===== config.mk =====
export PLATFORM = ihp-sg13g2
export DESIGN_NAME = bus_cycle_ctl
export DESIGN_NICKNAME = d
export VERILOG_FILES = /design/src/rtl/bus_cycle_pkg.sv /design/src/rtl/bus_wait_timer.sv /design/src/rtl/bus_cycle_ctl.sv
export SDC_FILE = /design/constraint.sdc
export NUM_CORES = 1
export LEC_CHECK = 0
export BUFFER_PORTS_ARGS = -buffer_cell sg13g2_buf_2
export CAP_MARGIN = 10
export CELL_PAD_IN_SITES_DETAIL_PLACEMENT = 1
export CELL_PAD_IN_SITES_GLOBAL_PLACEMENT = 2
export CORE_MARGIN = 30
export CORE_UTILIZATION = 41
export CTS_CLUSTER_SIZE = 7
export DETAILED_ROUTE_END_ITERATION = 7
export HOLD_SLACK_MARGIN = 0.15
export PLACE_DENSITY = 0.94
export SLEW_MARGIN = 30
export SYNTH_ARGS = -nofsm -noshare
export SYNTH_HDL_FRONTEND = slang
export SYNTH_SLANG_ARGS = --single-unit
export TNS_END_PERCENT = 1

===== constraint.sdc =====
create_clock -name CLK -period 2.7 [get_ports CLK]
set_clock_uncertainty 0.05 [all_clocks]
set_input_delay 0.27 -clock CLK [delete_from_list [all_inputs] [get_ports CLK]]
set_output_delay 0.27 -clock CLK [all_outputs]
set_load 0.03 [all_outputs]

===== src/rtl/bus_cycle_pkg.sv =====
// Shared types and constants for the CPU-side bus cycle controller.
package bus_cycle_pkg;

   localparam int unsigned ADDR_W = 32;
   localparam int unsigned DATA_W = 32;
   localparam int unsigned BEN_W  = 4;
   localparam int unsigned HALF_W = 16;

   // Active-low byte-enable patterns
   localparam logic [BEN_W-1:0] BEN_NONE = 4'hF;
   localparam logic [BEN_W-1:0] BEN_LO   = 4'b1100;
   localparam logic [BEN_W-1:0] BEN_HI   = 4'b0011;

   typedef enum logic [2:0] {
      ST_IDLE = 3'd0,
      ST_T1   = 3'd1,
      ST_T2   = 3'd2,
      ST_T1B  = 3'd3,
      ST_T2B  = 3'd4,
      ST_DONE = 3'd5
   } bus_state_t;

   // Request latched at acceptance; address kept as a word address
   typedef struct packed {
      logic                  wr;
      logic [ADDR_W-3:0]     a_word;
      logic [BEN_W-1:0]      ben;
      logic [DATA_W-1:0]     wdata;
   } bus_req_t;

   // Byte-lane mask: 8'hFF for every enabled (low) byte enable
   function automatic logic [DATA_W-1:0] ben_mask(input logic [BEN_W-1:0] ben);
      logic [DATA_W-1:0] m;
      m = '0;
      for (int i = 0; i < int'(BEN_W); i++) begin
         m[8*i +: 8] = {8{~ben[i]}};
      end
      return m;
   endfunction

   // Lower halfword fully disabled
   function automatic logic lo_off(input logic [BEN_W-1:0] ben);
      return &(ben | BEN_LO);
   endfunction

   // Upper halfword fully disabled
   function automatic logic hi_off(input logic [BEN_W-1:0] ben);
      return &(ben | BEN_HI);
   endfunction

endpackage


===== src/rtl/bus_wait_timer.sv =====
// Consecutive wait-state counter; flags the wait that reaches the limit.
module bus_wait_timer #(
   parameter int unsigned WAIT_LIMIT = 0
) (
   input  logic clk,
   input  logic rst_n,
   input  logic ce,
   input  logic clr,
   input  logic inc,
   output logic expired_c
);

   // Counter only needs to reach LIMIT-1; the next increment is the expiring one
   localparam int unsigned CNT_W = (WAIT_LIMIT < 2) ? 1 : $clog2(WAIT_LIMIT);
   localparam logic [CNT_W-1:0] LAST = (WAIT_LIMIT == 0) ? '0 : CNT_W'(WAIT_LIMIT - 1);

   logic [CNT_W-1:0] count_q;

   // Wait counter: clear on cycle start, saturate at LAST
   always_ff @(posedge clk) begin
      if (!rst_n) begin
         count_q <= '0;
      end else if (ce) begin
         if (clr) begin
            count_q <= '0;
         end else if (inc && (count_q != LAST)) begin
            count_q <= count_q + CNT_W'(1);
         end
      end
   end

   // Expiry is the wait that would bring the count to WAIT_LIMIT
   assign expired_c = (WAIT_LIMIT != 0) && inc && (count_q == LAST);

endmodule


===== src/rtl/bus_cycle_ctl.sv =====
// CPU-side bus cycle controller: T1/T2 cycles, wait states, 16-bit split.
module bus_cycle_ctl
   import bus_cycle_pkg::*;
#(
   parameter int unsigned WAIT_LIMIT = 0
) (
   input  logic              CLK,
   input  logic              RESn,
   input  logic              CE,
   input  logic              REQ,
   input  logic              REQ_WR,
   input  logic [ADDR_W-1:0] REQ_A,
   input  logic [BEN_W-1:0]  REQ_BEn,
   input  logic [DATA_W-1:0] REQ_WDATA,
   output logic              ACK,
   output logic              ERR,
   output logic [DATA_W-1:0] RDATA,
   output logic              BUSY,
   output logic [ADDR_W-1:0] BUS_A,
   output logic              BUS_DAn,
   output logic [BEN_W-1:0]  BUS_BEn,
   output logic              BUS_RW,
   output logic [DATA_W-1:0] BUS_DO,
   input  logic [DATA_W-1:0] BUS_DI,
   input  logic              BUS_READYn,
   input  logic              BUS_SZRQn
);

   bus_state_t        state_q, state_d;
   bus_req_t          req_q, req_d;
   logic [DATA_W-1:0] rd_buf_q, rd_buf_d;

   logic              ack_d, err_d, busy_d, bus_dan_d, bus_rw_d;
   logic [DATA_W-1:0] rdata_d, bus_do_d;
   logic [ADDR_W-1:0] bus_a_d;
   logic [BEN_W-1:0]  bus_ben_d;
   logic              to_err;

   logic              timer_clr, timer_inc, timer_exp_c;
   logic [DATA_W-1:0] mask_c, first_half_c, dup_hi_c;
   logic              upper_only_c, both_c;
   logic              unused_addr_lsb;

   // Byte address bits below the word are not used on this bus
   assign unused_addr_lsb = ^REQ_A[1:0];

   // Lane helpers derived from the latched request
   assign mask_c       = ben_mask(req_q.ben);
   assign upper_only_c = lo_off(req_q.ben) && !hi_off(req_q.ben);
   assign both_c       = !lo_off(req_q.ben) && !hi_off(req_q.ben);
   assign dup_hi_c     = {req_q.wdata[DATA_W-1:HALF_W], req_q.wdata[DATA_W-1:HALF_W]};

   // First-cycle read steering: a 16-bit slave returns its halfword on DI[15:0]
   always_comb begin
      first_half_c = '0;
      if (BUS_SZRQn) begin
         first_half_c = BUS_DI & mask_c;
      end else if (upper_only_c) begin
         first_half_c = {BUS_DI[HALF_W-1:0], HALF_W'(0)} & mask_c;
      end else begin
         first_half_c = {HALF_W'(0), BUS_DI[HALF_W-1:0]} & mask_c;
      end
   end

   // Waits counted in T2/T2B only; counter restarts on each T1/T1B entry
   assign timer_inc = ((state_q == ST_T2) || (state_q == ST_T2B)) && BUS_READYn;
   assign timer_clr = (state_d == ST_T1) || (state_d == ST_T1B);

   bus_wait_timer #(
      .WAIT_LIMIT(WAIT_LIMIT)
   ) u_wait_timer (
      .clk      (CLK),
      .rst_n    (RESn),
      .ce       (CE),
      .clr      (timer_clr),
      .inc      (timer_inc),
      .expired_c(timer_exp_c)
   );

   // Next state and next registered outputs
   always_comb begin
      state_d   = state_q;
      req_d     = req_q;
      rd_buf_d  = rd_buf_q;
      to_err    = 1'b0;
      rdata_d   = RDATA;
      bus_a_d   = BUS_A;
      bus_ben_d = BUS_BEn;
      bus_rw_d  = BUS_RW;
      bus_do_d  = BUS_DO;

      unique case (state_q)
         ST_IDLE: begin
            if (REQ) begin
               req_d.wr     = REQ_WR;
               req_d.a_word = REQ_A[ADDR_W-1:2];
               req_d.ben    = REQ_BEn;
               req_d.wdata  = REQ_WDATA;
               rd_buf_d     = '0;
               state_d      = (REQ_BEn == BEN_NONE) ? ST_DONE : ST_T1;
            end
         end
         ST_T1: state_d = ST_T2;
         ST_T2: begin
            if (BUS_READYn) begin
               if (timer_exp_c) begin
                  state_d = ST_DONE;
                  to_err  = 1'b1;
               end
            end else begin
               if (!req_q.wr) begin
                  rd_buf_d = first_half_c;
               end
               state_d = (!BUS_SZRQn && both_c) ? ST_T1B : ST_DONE;
            end
         end
         ST_T1B: state_d = ST_T2B;
         ST_T2B: begin
            if (BUS_READYn) begin
               if (timer_exp_c) begin
                  state_d = ST_DONE;
                  to_err  = 1'b1;
               end
            end else begin
               if (!req_q.wr) begin
                  rd_buf_d = {BUS_DI[HALF_W-1:0] & mask_c[DATA_W-1:HALF_W],
                              rd_buf_q[HALF_W-1:0]};
               end
               state_d = ST_DONE;
            end
         end
         ST_DONE: state_d = ST_IDLE;
         default: state_d = ST_IDLE;
      endcase

      ack_d     = (state_d == ST_DONE);
      err_d     = (state_d == ST_DONE) && to_err;
      busy_d    = (state_d != ST_IDLE);
      bus_dan_d = !((state_d == ST_T2) || (state_d == ST_T2B));

      // Read data is published only on a successful completion
      if ((state_d == ST_DONE) && !to_err && !req_d.wr) begin
         rdata_d = rd_buf_d;
      end

      unique case (state_d)
         ST_T1: begin
            bus_a_d   = {req_d.a_word, 2'b00};
            bus_ben_d = req_d.ben;
            bus_rw_d  = ~req_d.wr;
         end
         ST_T1B: begin
            bus_a_d   = {req_q.a_word, 2'b10};
            bus_ben_d = {req_q.ben[3:2], 2'b11};
         end
         ST_T2:   bus_do_d  = upper_only_c ? dup_hi_c : req_q.wdata;
         ST_T2B:  bus_do_d  = dup_hi_c;
         ST_DONE: bus_ben_d = BEN_NONE;
         ST_IDLE: bus_ben_d = BEN_NONE;
         default: bus_ben_d = BEN_NONE;
      endcase
   end

   // State and output registers; CE freezes everything except reset
   always_ff @(posedge CLK) begin
      if (!RESn) begin
         state_q  <= ST_IDLE;
         req_q    <= '0;
         rd_buf_q <= '0;
         ACK      <= 1'b0;
         ERR      <= 1'b0;
         RDATA    <= '0;
         BUSY     <= 1'b0;
         BUS_A    <= '0;
         BUS_DAn  <= 1'b1;
         BUS_BEn  <= BEN_NONE;
         BUS_RW   <= 1'b1;
         BUS_DO   <= '0;
      end else if (CE) begin
         state_q  <= state_d;
         req_q    <= req_d;
         rd_buf_q <= rd_buf_d;
         ACK      <= ack_d;
         ERR      <= err_d;
         RDATA    <= rdata_d;
         BUSY     <= busy_d;
         BUS_A    <= bus_a_d;
         BUS_DAn  <= bus_dan_d;
         BUS_BEn  <= bus_ben_d;
         BUS_RW   <= bus_rw_d;
         BUS_DO   <= bus_do_d;
      end
   end

endmodule


== Word level (Yosys, flattened, before mapping) ==
Index checks and enable logic that the tools add are counted.
Storage, ports and cells
  bits of input ports: 107
  logic and storage cells: 77
  register bits after elaboration: 206
Cells by class
  mux-type cells: 20
  reductions and logical operators: 23
  bitwise gates (word level): 10
  equality and inequality tests: 10
Operators with widths (count)
  two-way mux 32 bit: 7
  two-way mux 67 bit: 2
  case mux 32 bit (2 select lines): 2
  case mux 32 bit (3 select lines): 1
  AND 32 bit: 2
  AND 16 x 32 -> 32 bit: 1
  AND 16 bit: 1
  two-way mux 16 bit: 1
  two-way mux 3 bit: 5
  case mux 3 bit (5 select lines): 1
  AND reduction 2 bit: 7
  == test 3 x 2 -> 1 bit, second input constant: 4
  case mux 4 bit (3 select lines): 1
  == test 3 bit, second input constant: 3
  == test 3 x 1 -> 1 bit, second input constant: 2
  NOT 1 bit: 6
  logical NOT 1 bit: 5
  == test 4 bit, second input constant: 1
  logical AND 1 bit: 4
  nonzero test 2 bit: 2
  logical NOT 3 bit: 1
  AND reduction 3 bit: 1
  nonzero test 3 bit: 1
  OR reduction 2 bit: 1
  logical OR 1 bit: 1

== Logic depth before layout (Yosys ltp) ==
Gate-level depths: netlist of run 1.
  depth in word-level cells: 11
  gate-level depth with buffers: 10
  mapped depth without buffers: 6

== Hierarchy ==
A second synthesis of run 1 with hierarchy kept.
Second synthesis, totals
  cells, all modules: 1112
  area, all modules: 18988.6 sq um
Modules (own cells, without submodules)
  bus_cycle_ctl: instances 1, cells an instance 1110, area each 18974.1 sq um
  bus_wait_timer: instances 1, cells an instance 2, area each 14.5 sq um

== Worst setup path after synthesis of run 1 ==
OpenSTA, ideal clock, no wires.
  path type: input-to-reg
  from: in REQ
  to: reg RDATA[31]
  stages on the path: 8
  data arrival time: 1.198 ns
  path buffers: 2
  slack: 1.335 ns
  data required time: 2.533 ns
  cells stage by stage: nor2b_2 -> nand2_2 -> buf_4 -> mux2_1 -> nor4_2 -> buf_8 -> mux2_1 -> and2_1
Between the ends
  word-level cells in the longest chain between the ends: 5
  elaborated cells on any way between the ends: 10
  classes of those cells: eq/ne: 1; mux: 6; reduce/logical: 3
RTL lines
  start, declared: RTL line bus_cycle_ctl.sv:10  | input logic REQ,
  two-way mux 3 bit / two-way mux 67 bit (equally long branches): RTL line bus_cycle_ctl.sv:94  | if (REQ) begin
  case mux 3 bit (5 select lines) / two-way mux 67 bit (equally long branches): RTL line bus_cycle_ctl.sv:92  | unique case (state_q)
  == test 3 bit / logical NOT 1 bit (equally long branches): RTL line bus_cycle_ctl.sv:142  | if ((state_d == ST_DONE) && !to_err && !req_d.wr) begin
  logical AND 1 bit: RTL line bus_cycle_ctl.sv:142
  AND reduction 2 bit (no line)
  end signal, assigned: RTL line bus_cycle_ctl.sv:185  | RDATA <= rdata_d;
  end, declared: RTL line bus_cycle_ctl.sv:17  | output logic [DATA_W-1:0] RDATA,
Parallel ways exist; a longest one is shown, timed or not.
A chain may end at the register's enable or synchronous reset.

== Worst setup path in the final report of run 1 ==
  from: reg state_q[0]
  to: reg RDATA[9]
Between the ends
  word-level cells in the longest chain between the ends: 5
  elaborated cells on any way between the ends: 15
  classes of those cells: eq/ne: 5; mux: 6; reduce/logical: 4
RTL lines
  start, declared: RTL line bus_cycle_ctl.sv:29  | bus_state_t state_q, state_d;
  start signal, assigned: RTL line bus_cycle_ctl.sv:180  | state_q <= state_d;
  == test 3 bit, or another cell as far along: RTL line bus_cycle_ctl.sv:92
  case mux 3 bit (5 select lines) / two-way mux 67 bit (equally long branches): RTL line bus_cycle_ctl.sv:92
  == test 3 bit / logical NOT 1 bit (equally long branches): RTL line bus_cycle_ctl.sv:142
  logical AND 1 bit: RTL line bus_cycle_ctl.sv:142
  AND reduction 2 bit (no line)
Parallel ways exist; a longest one is shown, timed or not.

==> metrics.md, run 1 <==
| Metric | Value |
|---|---|
| CP cell instances | buf_1, a21oi_2, a221oi_1, nor3_1, buf_1, nor4_2, buf_2, buf_1, nor2_1, nor3_2 |
| Share of layout cells above drive strength 1 | 20.93% |
| CTS tree | done |
| First-pass GRT wire length | 66290 um |
| Status | finished clean |
| Pleak | 1302 nW |
| Final core utilization | 52.79% |
| Root buf cell | buf_8 |
| Unique masters post-synth | 37 |
| Routed Antenna Nets | 0 |
| DR DRC count | 0 |
| Die width | 271.6 um |
| H-tree levels | 3 |
| Family with the most delay on the worst path | buffers and inverters |
| Commonest cells after routing, fill and taps aside | buf_2, dfrbpq_1, tiehi |
| Seq/Total Area, Yosys | 54.16% |
| Bufs and invs on worst path | 4 |
| Power Density | 345.6 nW/um2 |
| WHS Path Cells | 3 |
| # rows | 55 |
| Pre-CTS setup slack | 0.6177 ns |
| Crit path time final | 2.078 ns |
| Max cap viols | 0 |
| Post-synthesis register bit count | 203 |
| Floorplan core area | 43910 um2 |
| Max Slew Vio Count | 0 |
| CP Class | reg2reg |
| Final Hold Viols | 0 |
| Max Root-Sink Buffers | 3 |
| Antenna violations before repair | 0 |
| # port buffers | 207 |
| Max Freq | 0.4812 GHz |
| # setup viols final | 0 |
| DR vias | 8086 |
| DR WL/cell | 31.05 um |
| Tap Count | 0 |
| Antenna Cells | 0 |
| Post-DP HPWL | 36080 um |
| CP max stage delay | 0.43 ns |
| Synthesized area | 18360 um2 |
| Ports | 212 |
| Post-CTS sizing | 0 |
| Largest net degree at the start of global routing | 9 |
| Period utilization | 76.97% |
| R2R depth | 10 |
| CP Max Fanout | 8 |
| Worst-skew pair later-pin latency | 0.29 ns |
| Least-Margin Pin Slew | 0.4669 ns |
| Ys Warns | 1 |
| RSZ-0062 raised after global routing | false |
| NumNets Final | 1554 |
| Die area | 73780 um2 |
| Starting density of the core | 41.82% |
| Crit path DAT | 2.19 ns |
| TritonCTS Buffers | 38 |
| Most used cell, CP | buf_1 |
| Clock transition at path regs | 0.02 ns |
| Most common cell after layout, fill and taps aside | buf_2 |
| Worst hold start | BUS_DI[20] |
| Die height | 271.6 um |
| Cells after Synth | 982 |
| Slew headroom | 81.38% |
| Crit Reg-Reg Startpoint | state_q[0] |
| Vias in the first global route | 8889 |
| Worst vdd ir | 4.326 mV |
| Critical path endpoint category | register |
| Final Instance Area | 23180 um2 |
| Worst Hold End | rd_buf_q[20] |
| Total clock sinks | 203 |
| Worst path slowest cell | nor4_2 |
| Max-fanout violation count | 0 |
| Final WL | 44960 um |
| Gp weighted congestion | 0.5406 |
| Placed inst area | 21500 um2 |
| Vias per cell | 5.584 |
| Syn Area/Cell | 18.70 um2 |
| Hold_ws | 0.1897 ns |
| CP Launch Type | register |
| Setup TNS | 0 ns |
| FF-to-FF End | RDATA[9] |
| Critical Path RT | 2.81 ns |
| Drt first pass iters | 4 |
| Setup ws final | 0.6218 ns |
| DRT iter0 DRCs | 345 |
| Crit. Startpoint | state_q[0] |
| Layout area overhead | 26.23% |
| Worst min path class | in2reg |
| Total grt overflow | 0 |
| Reg-to-reg slack, setup | 0.62 ns |
| GRT Util Overall | 7.893% |
==> area by class of cell <==
type | instances | area (um2)
repair buffers | 314 | 2703
flip-flops and latches | 203 | 9945
inverters | 7 | 43.55
tie cells | 205 | 1488
clock buffers | 41 | 1664
multi-input cells | 678 | 7334
fillers | 2914 | 20730
==> registers in the layout, summed over array words and instances (netlist names), 3 cells and up <==
register  count
rd_buf_q     30
state_q       3
RDATA        32
BUS_A        31
dup_hi_c     16
req_q        51
BUS_BEn       4
BUS_DO       32
==> how the worst max path moves through the flow <==
stage,to,slack (ns),depth (start not counted)
5_1_grt,RDATA[9],0.44,10
3_3_place_gp,RDATA[7],0.65,10
4_1_cts,RDATA[3],0.61,10
3_5_place_dp,RDATA[3],0.62,10
2_1_floorplan,RDATA[31],1.34,8
6_report,RDATA[9],0.62,10
==> power breakdown <==
group          internal (mW)  switching, mW  total (mW)
Sequential              4.28         0.0615        4.34
Combinational          0.309          0.456       0.765
Clock                   1.96          0.946        2.91
Total                   6.55           1.46        8.01
==> metal layers <==
metal / part of all wire (%) / routed length [um] / vias to the layer above / track usage [%]
Metal1: - / - / 4294 / -
Metal2: 55 / 24530 / 3720 / 19.74
Metal3: 44 / 19840 / 72 / 12.55
Metal4: 1.3 / 596 / 0 / 0
Metal5: 0 / 0 / - / 0
==> worst min-delay path, delay by kind of cell <==
family	cells	cell delay, ns
compound gates	2	0.15
buf+inv	1	0.05
==> through the flow <==
step	instances	power, mW
floorplan	1185	4.884
global placement	1406	5.108
detailed placement	1406	5.131
CTS	1448	8.051
global route	1448	8.245
finish	1448	8.011
==> synthesized netlist by cell type <==
| library cell | number | share of area, % |
|---|---|---|
| a21o_1 | 2 | 0.14 |
| a21oi_1 | 118 | 5.8 |
| a21oi_2 | 9 | 0.71 |
| a221oi_1 | 17 | 1.3 |
| a22oi_1 | 20 | 1.2 |
| and2_1 | 108 | 5.3 |
| and3_1 | 10 | 0.69 |
| and4_1 | 7 | 0.55 |
| buf_1 | 41 | 1.6 |
| buf_2 | 29 | 1.4 |
| buf_4 | 6 | 0.47 |
| buf_8 | 16 | 2.1 |
| dfrbpq_1 | 203 | 54 |
| inv_1 | 6 | 0.18 |
| inv_4 | 1 | 0.059 |
| mux2_1 | 100 | 9.9 |
| nand2_1 | 57 | 2.3 |
| nand2_2 | 2 | 0.12 |
| nand2b_1 | 3 | 0.15 |
| nand2b_2 | 1 | 0.079 |
| nand3_1 | 9 | 0.44 |
| nand3b_1 | 2 | 0.14 |
| nand4_1 | 2 | 0.12 |
| nor2_1 | 83 | 3.3 |
| nor2_2 | 5 | 0.30 |
| nor2b_1 | 3 | 0.15 |
| nor2b_2 | 1 | 0.069 |
| nor3_1 | 39 | 1.9 |
| nor3_2 | 25 | 2.2 |
| nor4_2 | 3 | 0.36 |
| o21ai_1 | 44 | 2.2 |
| or2_1 | 4 | 0.20 |
| or3_1 | 2 | 0.14 |
| or4_1 | 1 | 0.079 |
| tiehi | 1 | 0.040 |
| tielo | 1 | 0.040 |
| xor2_1 | 1 | 0.079 |
==> what timing repair did <==
item	4_1_cts	5_1_grt
endpoints found under the hold margin	3	0
endpoints found under the setup margin	0	0
hold buffers	1	0
setup buffers	0	0
==> cell families after synthesis <==
group | share of synthesized area (%)
other | 0.07905
flip-flops | 54.16
multiplexers | 9.882
AO/OA/AOI/OAI | 11.38
XOR/XNOR | 0.07905
buffers and inverters | 5.820
AND/OR/NAND/NOR | 18.60
No activity file was read; power rests on OpenSTA's default activity.
==> run 2, diff against run 1 <==
--- a/config.mk
+++ b/config.mk
@@ -5,16 +5,17 @@
 export SDC_FILE = /design/constraint.sdc
 export NUM_CORES = 1
 export LEC_CHECK = 0
+export ABC_AREA = 1
 export BUFFER_PORTS_ARGS = -buffer_cell sg13g2_buf_2
 export CAP_MARGIN = 10
 export CELL_PAD_IN_SITES_DETAIL_PLACEMENT = 1
 export CELL_PAD_IN_SITES_GLOBAL_PLACEMENT = 2
 export CORE_MARGIN = 30
-export CORE_UTILIZATION = 41
+export CORE_UTILIZATION = 36
 export CTS_CLUSTER_SIZE = 7
 export DETAILED_ROUTE_END_ITERATION = 7
 export HOLD_SLACK_MARGIN = 0.15
-export PLACE_DENSITY = 0.94
+export PLACE_DENSITY = 0.89
 export SLEW_MARGIN = 30
 export SYNTH_ARGS = -nofsm -noshare
 export SYNTH_HDL_FRONTEND = slang
==> constraint.sdc (replaced) <==
create_clock -name CLK -period 2 [get_ports CLK]
set_clock_uncertainty 0.05 [all_clocks]
set_input_delay 0.2 -clock CLK [delete_from_list [all_inputs] [get_ports CLK]]
set_output_delay 0.2 -clock CLK [all_outputs]
set_load 0.03 [all_outputs]
==> metrics.md, run 2 <==
| Metric | Value |
|---|---|
| Status | finished clean |
| NumNets Final | 1921 |
| Post-synthesis register bit count | 205 |
| Post-DP HPWL | 38520 um |
| Synth top area share | 53.86% |
| Worst vdd ir | 11.18 mV |
| Largest reg by FF count | req_q |
| CP Max Fanout | 8 |
| Gp weighted congestion | 0.5512 |
| Top FF cell, synth | dfrbpq_1 |
| Critical path endpoint category | register |
| Drt first pass iters | 4 |
| Slew headroom | 86.02% |
| Seq/Total Area, Yosys | 53.86% |
| First-pass GRT wire length | 74170 um |
| Least-Margin Pin Slew | 0.3506 ns |
| Root buf cell | buf_8 |
| Layout area overhead | 34.17% |
| Final WL | 49830 um |
| Share of layout cells above drive strength 1 | 17.19% |
| Total power | 11.09 mW |
| # port buffers | 207 |
| Hold_ws | 0.1649 ns |
| Total clock sinks | 205 |
| Most used cell, CP | buf_1 |
| Unique masters post-synth | 27 |
| CP max stage delay | 0.38 ns |
| Max Root-Sink Buffers | 3 |
| Power Density | 443.4 nW/um2 |
| GRT Util Overall | 7.841% |
| Most common cell after layout, fill and taps aside | buf_2 |
| Yosys top cell by area | dfrbpq_1 |
| DR WL/cell | 27.46 um |
| Pleak | 1626 nW |
| Crit path time final | 1.847 ns |
| Crit. Startpoint | CE |
| Die height | 287.6 um |
| Tap Count | 0 |
| # setup viols final | 0 |
| Vias per cell | 5.226 |
| DR vias | 9486 |
| Synth cell count leaders | dfrbpq_1, o21ai_1, nand2_1, a21oi_1, inv_1 |
| Die width | 287.6 um |
| Total grt overflow | 0 |
| Routed Antenna Nets | 0 |
| Metal3 wire length | 21250 um |
| Synthesized area | 18640 um2 |
| Die area | 82700 um2 |
| Vias in the first global route | 10430 |
| Setup ws final | 0.1529 ns |
| Synth top area cells | dfrbpq_1, o21ai_1, nand2_1, a21oi_1, nor2_1 |
| Ports | 212 |
| Ys Warns | 1 |
| Clock transition at path regs | 0.02 ns |
| DRT iter0 DRCs | 425 |
| Max-fanout violation count | 0 |
| Starting density of the core | 36.21% |
| Cells after Synth | 1243 |
| H-tree levels | 3 |
| Syn Area/Cell | 15.00 um2 |
| Largest net degree at the start of global routing | 9 |
| Period utilization | 92.35% |
| Crit path DAT | 1.97 ns |
| CP Launch Type | input pin |
| Worst path slowest cell | dlygate4sd3_1 |
| CP Class | in2reg |
| Metal2 wire length | 28090 um |
| Final core utilization | 48.58% |
| Top routing layer used | Metal4 |
| Worst min path class | in2reg |
| Worst-skew pair later-pin latency | 0.29 ns |
| Setup TNS | 0 ns |
| DR DRC count | 0 |
| Max Freq | 0.5414 GHz |
| Worst hold start | BUS_DI[9] |
| Reg-to-reg slack, setup | 0.18 ns |
| Floorplan core area | 51490 um2 |
| TritonCTS Buffers | 39 |
| Largest register FFs | 51 |
| Antenna violations before repair | 0 |
| Final Hold Viols | 0 |
| Antenna Cells | 0 |
| Commonest cells after routing, fill and taps aside | buf_2, dfrbpq_1, tiehi |
| Most common cell in the netlist | dfrbpq_1 |
| RSZ-0062 raised after global routing | false |
| Routed wire length on Metal4 | 499 um |
| CTS tree | done |
| Pre-CTS setup slack | 0.2368 ns |
| Max Slew Vio Count | 0 |
| Critical Path RT | 2.12 ns |
| CP cell instances | dlygate4sd3_1, buf_2, inv_1, nor2_2, buf_1, buf_1, buf_1, o21ai_1, a21oi_1, dlygate4sd3_1 |
| # rows | 60 |
| Max cap viols | 0 |
| Crit Reg-Reg Startpoint | state_q[0] |
==> run 2: changes by cell type after synthesis, moves of 37 or more <==
| cell | change |
|---|---|
| and2_1 | -107 |
| nand2_1 | +121 |
| nor2_1 | +43 |
| nand3_1 | +37 |
| o21ai_1 | +150 |
| inv_1 | +132 |
| mux2_1 | -100 |
==> run 2: final timing paths <==
kind | to | cells after the start
setup / recovery | dup_hi_c[14] | 10
hold / removal | rd_buf_q[9] | 5
setup reg to reg | dup_hi_c[14] | 11
hold reg to reg | BUS_A[11] | 2
==> run 2: power breakdown <==
part	switching (mW)	internal [mW]
clock	1.36	2.72
sequential	0.0849	5.86
combinational	0.667	0.406
==> run 2: what timing repair did <==
item,in CTS,in global routing
gates resized for setup,0,1
setup buffers,0,4
endpoints found under the setup margin,0,3
hold buffers,74,0
endpoints found under the hold margin,91,0
==> run 2: stage by stage <==
step,area (um2),cells
after floorplan,20130,1448
after global placement,22060,1695
after detailed placement,22060,1695
after CTS,24980,1811
after global routing,25020,1815
final,25020,1815
==> run 2: cells by family after synthesis <==
family	synth area share, %
buffers and inverters	9.050
flip-flops	53.86
other	0.07785
AO/OA/AOI/OAI	16.72
AND/OR/NAND/NOR	20.29
==> run 2: layer usage <==
metal	up-vias	track usage (%)
Metal4	0	0
Metal5	-	0
Metal2	4308	20.16
Metal1	5108	-
Metal3	70	12.04
==> run 2: area by class of cell <==
class,instances,area (um2)
Tie cell,207,1502
Multi-Input combinational cell,806,6904
Timing Repair Buffer,411,4052
Fill cell,3648,26480
Sequential cell,205,10040
Inverter,144,805.6
Clock buffer,42,1709
==> run 2: critical path: cells and delay by family <==
family,cells,cell delay (ns)
buffers and inverters,7,1.46
AOI/OAI and AO/OA,2,0.16
and+or+nand+nor,1,0.14
==> run 3, diff against run 2 <==
--- a/config.mk
+++ b/config.mk
@@ -10,6 +10,7 @@
 export CAP_MARGIN = 10
 export CELL_PAD_IN_SITES_DETAIL_PLACEMENT = 1
 export CELL_PAD_IN_SITES_GLOBAL_PLACEMENT = 2
+export CORE_ASPECT_RATIO = 1.75
 export CORE_MARGIN = 30
 export CORE_UTILIZATION = 36
 export CTS_CLUSTER_SIZE = 7
==> metrics.md, run 3 (same netlist as run 2, synthesis figures left out) <==
| Metric | Value |
|---|---|
| Status | finished clean |
| First-pass GRT wire length | 74200 um |
| Period utilization | 90.33% |
| # port buffers | 207 |
| Max Freq | 0.5535 GHz |
| Setup TNS | 0 ns |
| CP cell instances | nor2_2, inv_1, nor2_2, inv_1, nor2_2, buf_2, buf_2, o21ai_1, a21oi_1, dlygate4sd3_1 |
| Die height | 361.1 um |
| Crit path time final | 1.807 ns |
| Root buf cell | buf_16 |
| Part of the power in the clock network | 38.8% |
| Total power | 11.44 mW |
| Worst-skew pair later-pin latency | 0.26 ns |
| Comb pwr share | 9.3% |
| # rows | 79 |
| DR WL/cell | 27.61 um |
| Pleak | 1614 nW |
| Most used cell, CP | nor2_2 |
| DR vias | 9370 |
| DRT iter0 DRCs | 319 |
| Largest net degree at the start of global routing | 9 |
| Tap Count | 0 |
| # setup viols final | 0 |
| Vias per cell | 5.194 |
| NumNets Final | 1910 |
| Max cap viols | 0 |
| Commonest cells after routing, fill and taps aside | buf_2, dfrbpq_1, tiehi |
| Gp weighted congestion | 0.5708 |
| DR DRC count | 0 |
| Total grt overflow | 0 |
| Worst vdd ir | 6.186 mV |
| Max Slew Vio Count | 0 |
| Most common cell after layout, fill and taps aside | buf_2 |
| Largest register FFs | 51 |
| Family with the most delay on the worst path | buffers and inverters |
| Placed Cells | 1694 |
| CTS tree | done |
| Max-fanout violation count | 0 |
| Worst path slowest cell | dlygate4sd3_1 |
| Least-Margin Pin Slew | 0.3794 ns |
| TritonCTS Buffers | 39 |
| Share of layout cells above drive strength 1 | 17.74% |
| Critical path endpoint category | register |
| Post-DP HPWL | 39840 um |
| Layout area overhead | 34.67% |
| H-tree levels | 3 |
| Ports | 212 |
| Max Root-Sink Buffers | 3 |
| Die area | 83780 um2 |
| Vias in the first global route | 10110 |
| CP Class | reg2reg |
| Hold_ws | 0.1863 ns |
| Starting density of the core | 36.44% |
| Metal3 wire length | 23090 um |
| CP Max Fanout | 8 |
| Die width | 232.0 um |
| Final WL | 49820 um |
| CP max stage delay | 0.38 ns |
| Placed inst area | 22090 um2 |
| Switch share | 18.63% |
| Routed wire length on Metal4 | 460 um |
| Worst min path class | in2reg |
| Final core utilization | 49.07% |
| RSZ-0062 raised after global routing | false |
| Total clock sinks | 205 |
| Power Density | 455.7 nW/um2 |
| Antenna violations before repair | 0 |
| Routed Antenna Nets | 0 |
| Net switching power | 2.132 mW |
| Seq pwr share | 51.9% |
| Bufs and invs on worst path | 5 |
| Int Power | 9.310 mW |
| CP Launch Type | register |
| Pre-CTS setup slack | 0.1856 ns |
| Antenna Cells | 0 |
| Final Hold Viols | 0 |
| Metal2 wire length | 26270 um |
| Layout Cells excl Fill | 1804 |
| Setup Fix Bufs, Post-CTS | 0 |
| Critical Path RT | 2.09 ns |
| Crit path DAT | 1.90 ns |
| Slew headroom | 84.87% |
| Floorplan core area | 51170 um2 |
| Final Instance Area | 25110 um2 |
| Setup ws final | 0.1934 ns |
| Largest reg by FF count | req_q |
| Clock transition at path regs | 0.02 ns |
| Fill cells | 3578 |
| Drt first pass iters | 6 |
| GRT Util Overall | 7.799% |
## run 3: power groups by stage
| stage | logic (mW) | registers (mW) | clock network, mW |
|---|---|---|---|
| after floorplan | 0.533 | 6.06 | 0 |
| after global placement | 0.950 | 5.97 | 0 |
| after detailed placement | 0.970 | 5.98 | 0 |
| after CTS | 1.06 | 5.94 | 4.48 |
| after global routing | 1.19 | 5.96 | 4.64 |
| final | 1.06 | 5.94 | 4.44 |
## run 3: worst paths after layout
kind / start / to / slack (ns) / cells after the start
max: state_q[0] / req_q[4] / 0.19 / 10
min reg2reg: BUS_A[7] / BUS_A[7] / 0.23 / 2
max reg2reg: state_q[0] / req_q[4] / 0.19 / 10
min: BUS_DI[0] / rd_buf_q[0] / 0.19 / 5
## run 3: tightest hold or removal path, delay by kind of cell
family | cells | cell delay (ns)
compound gates | 2 | 0.12
simple gates | 1 | 0.04
buf+inv | 2 | 0.10
## run 3: layout make-up
class / instances / area (um2) / share of cell area (%)
clock buffers: 42 / 1905 / 7.587
inverters: 144 / 805.6 / 3.208
multi-input cells: 806 / 6904 / 27.49
flip-flops and latches: 205 / 10040 / 40.00
tie cells: 207 / 1502 / 5.983
repair buffers: 400 / 3950 / 15.73
## run 3: repair_timing
item                                    in CTS  in global routing
resized for setup                            0                  3
endpoints found under the setup margin       0                  1
endpoints found under the hold margin       72                  0
hold buffers                                68                  0
## run 3: routing by layer
layer | vias up | share of wire, % | global-route usage, %
Metal1 | 5080 | - | -
Metal3 | 89 | 46 | 12.83
Metal4 | 0 | 0.92 | 0
Metal2 | 4201 | 53 | 18.97
Metal5 | - | 0 | 0
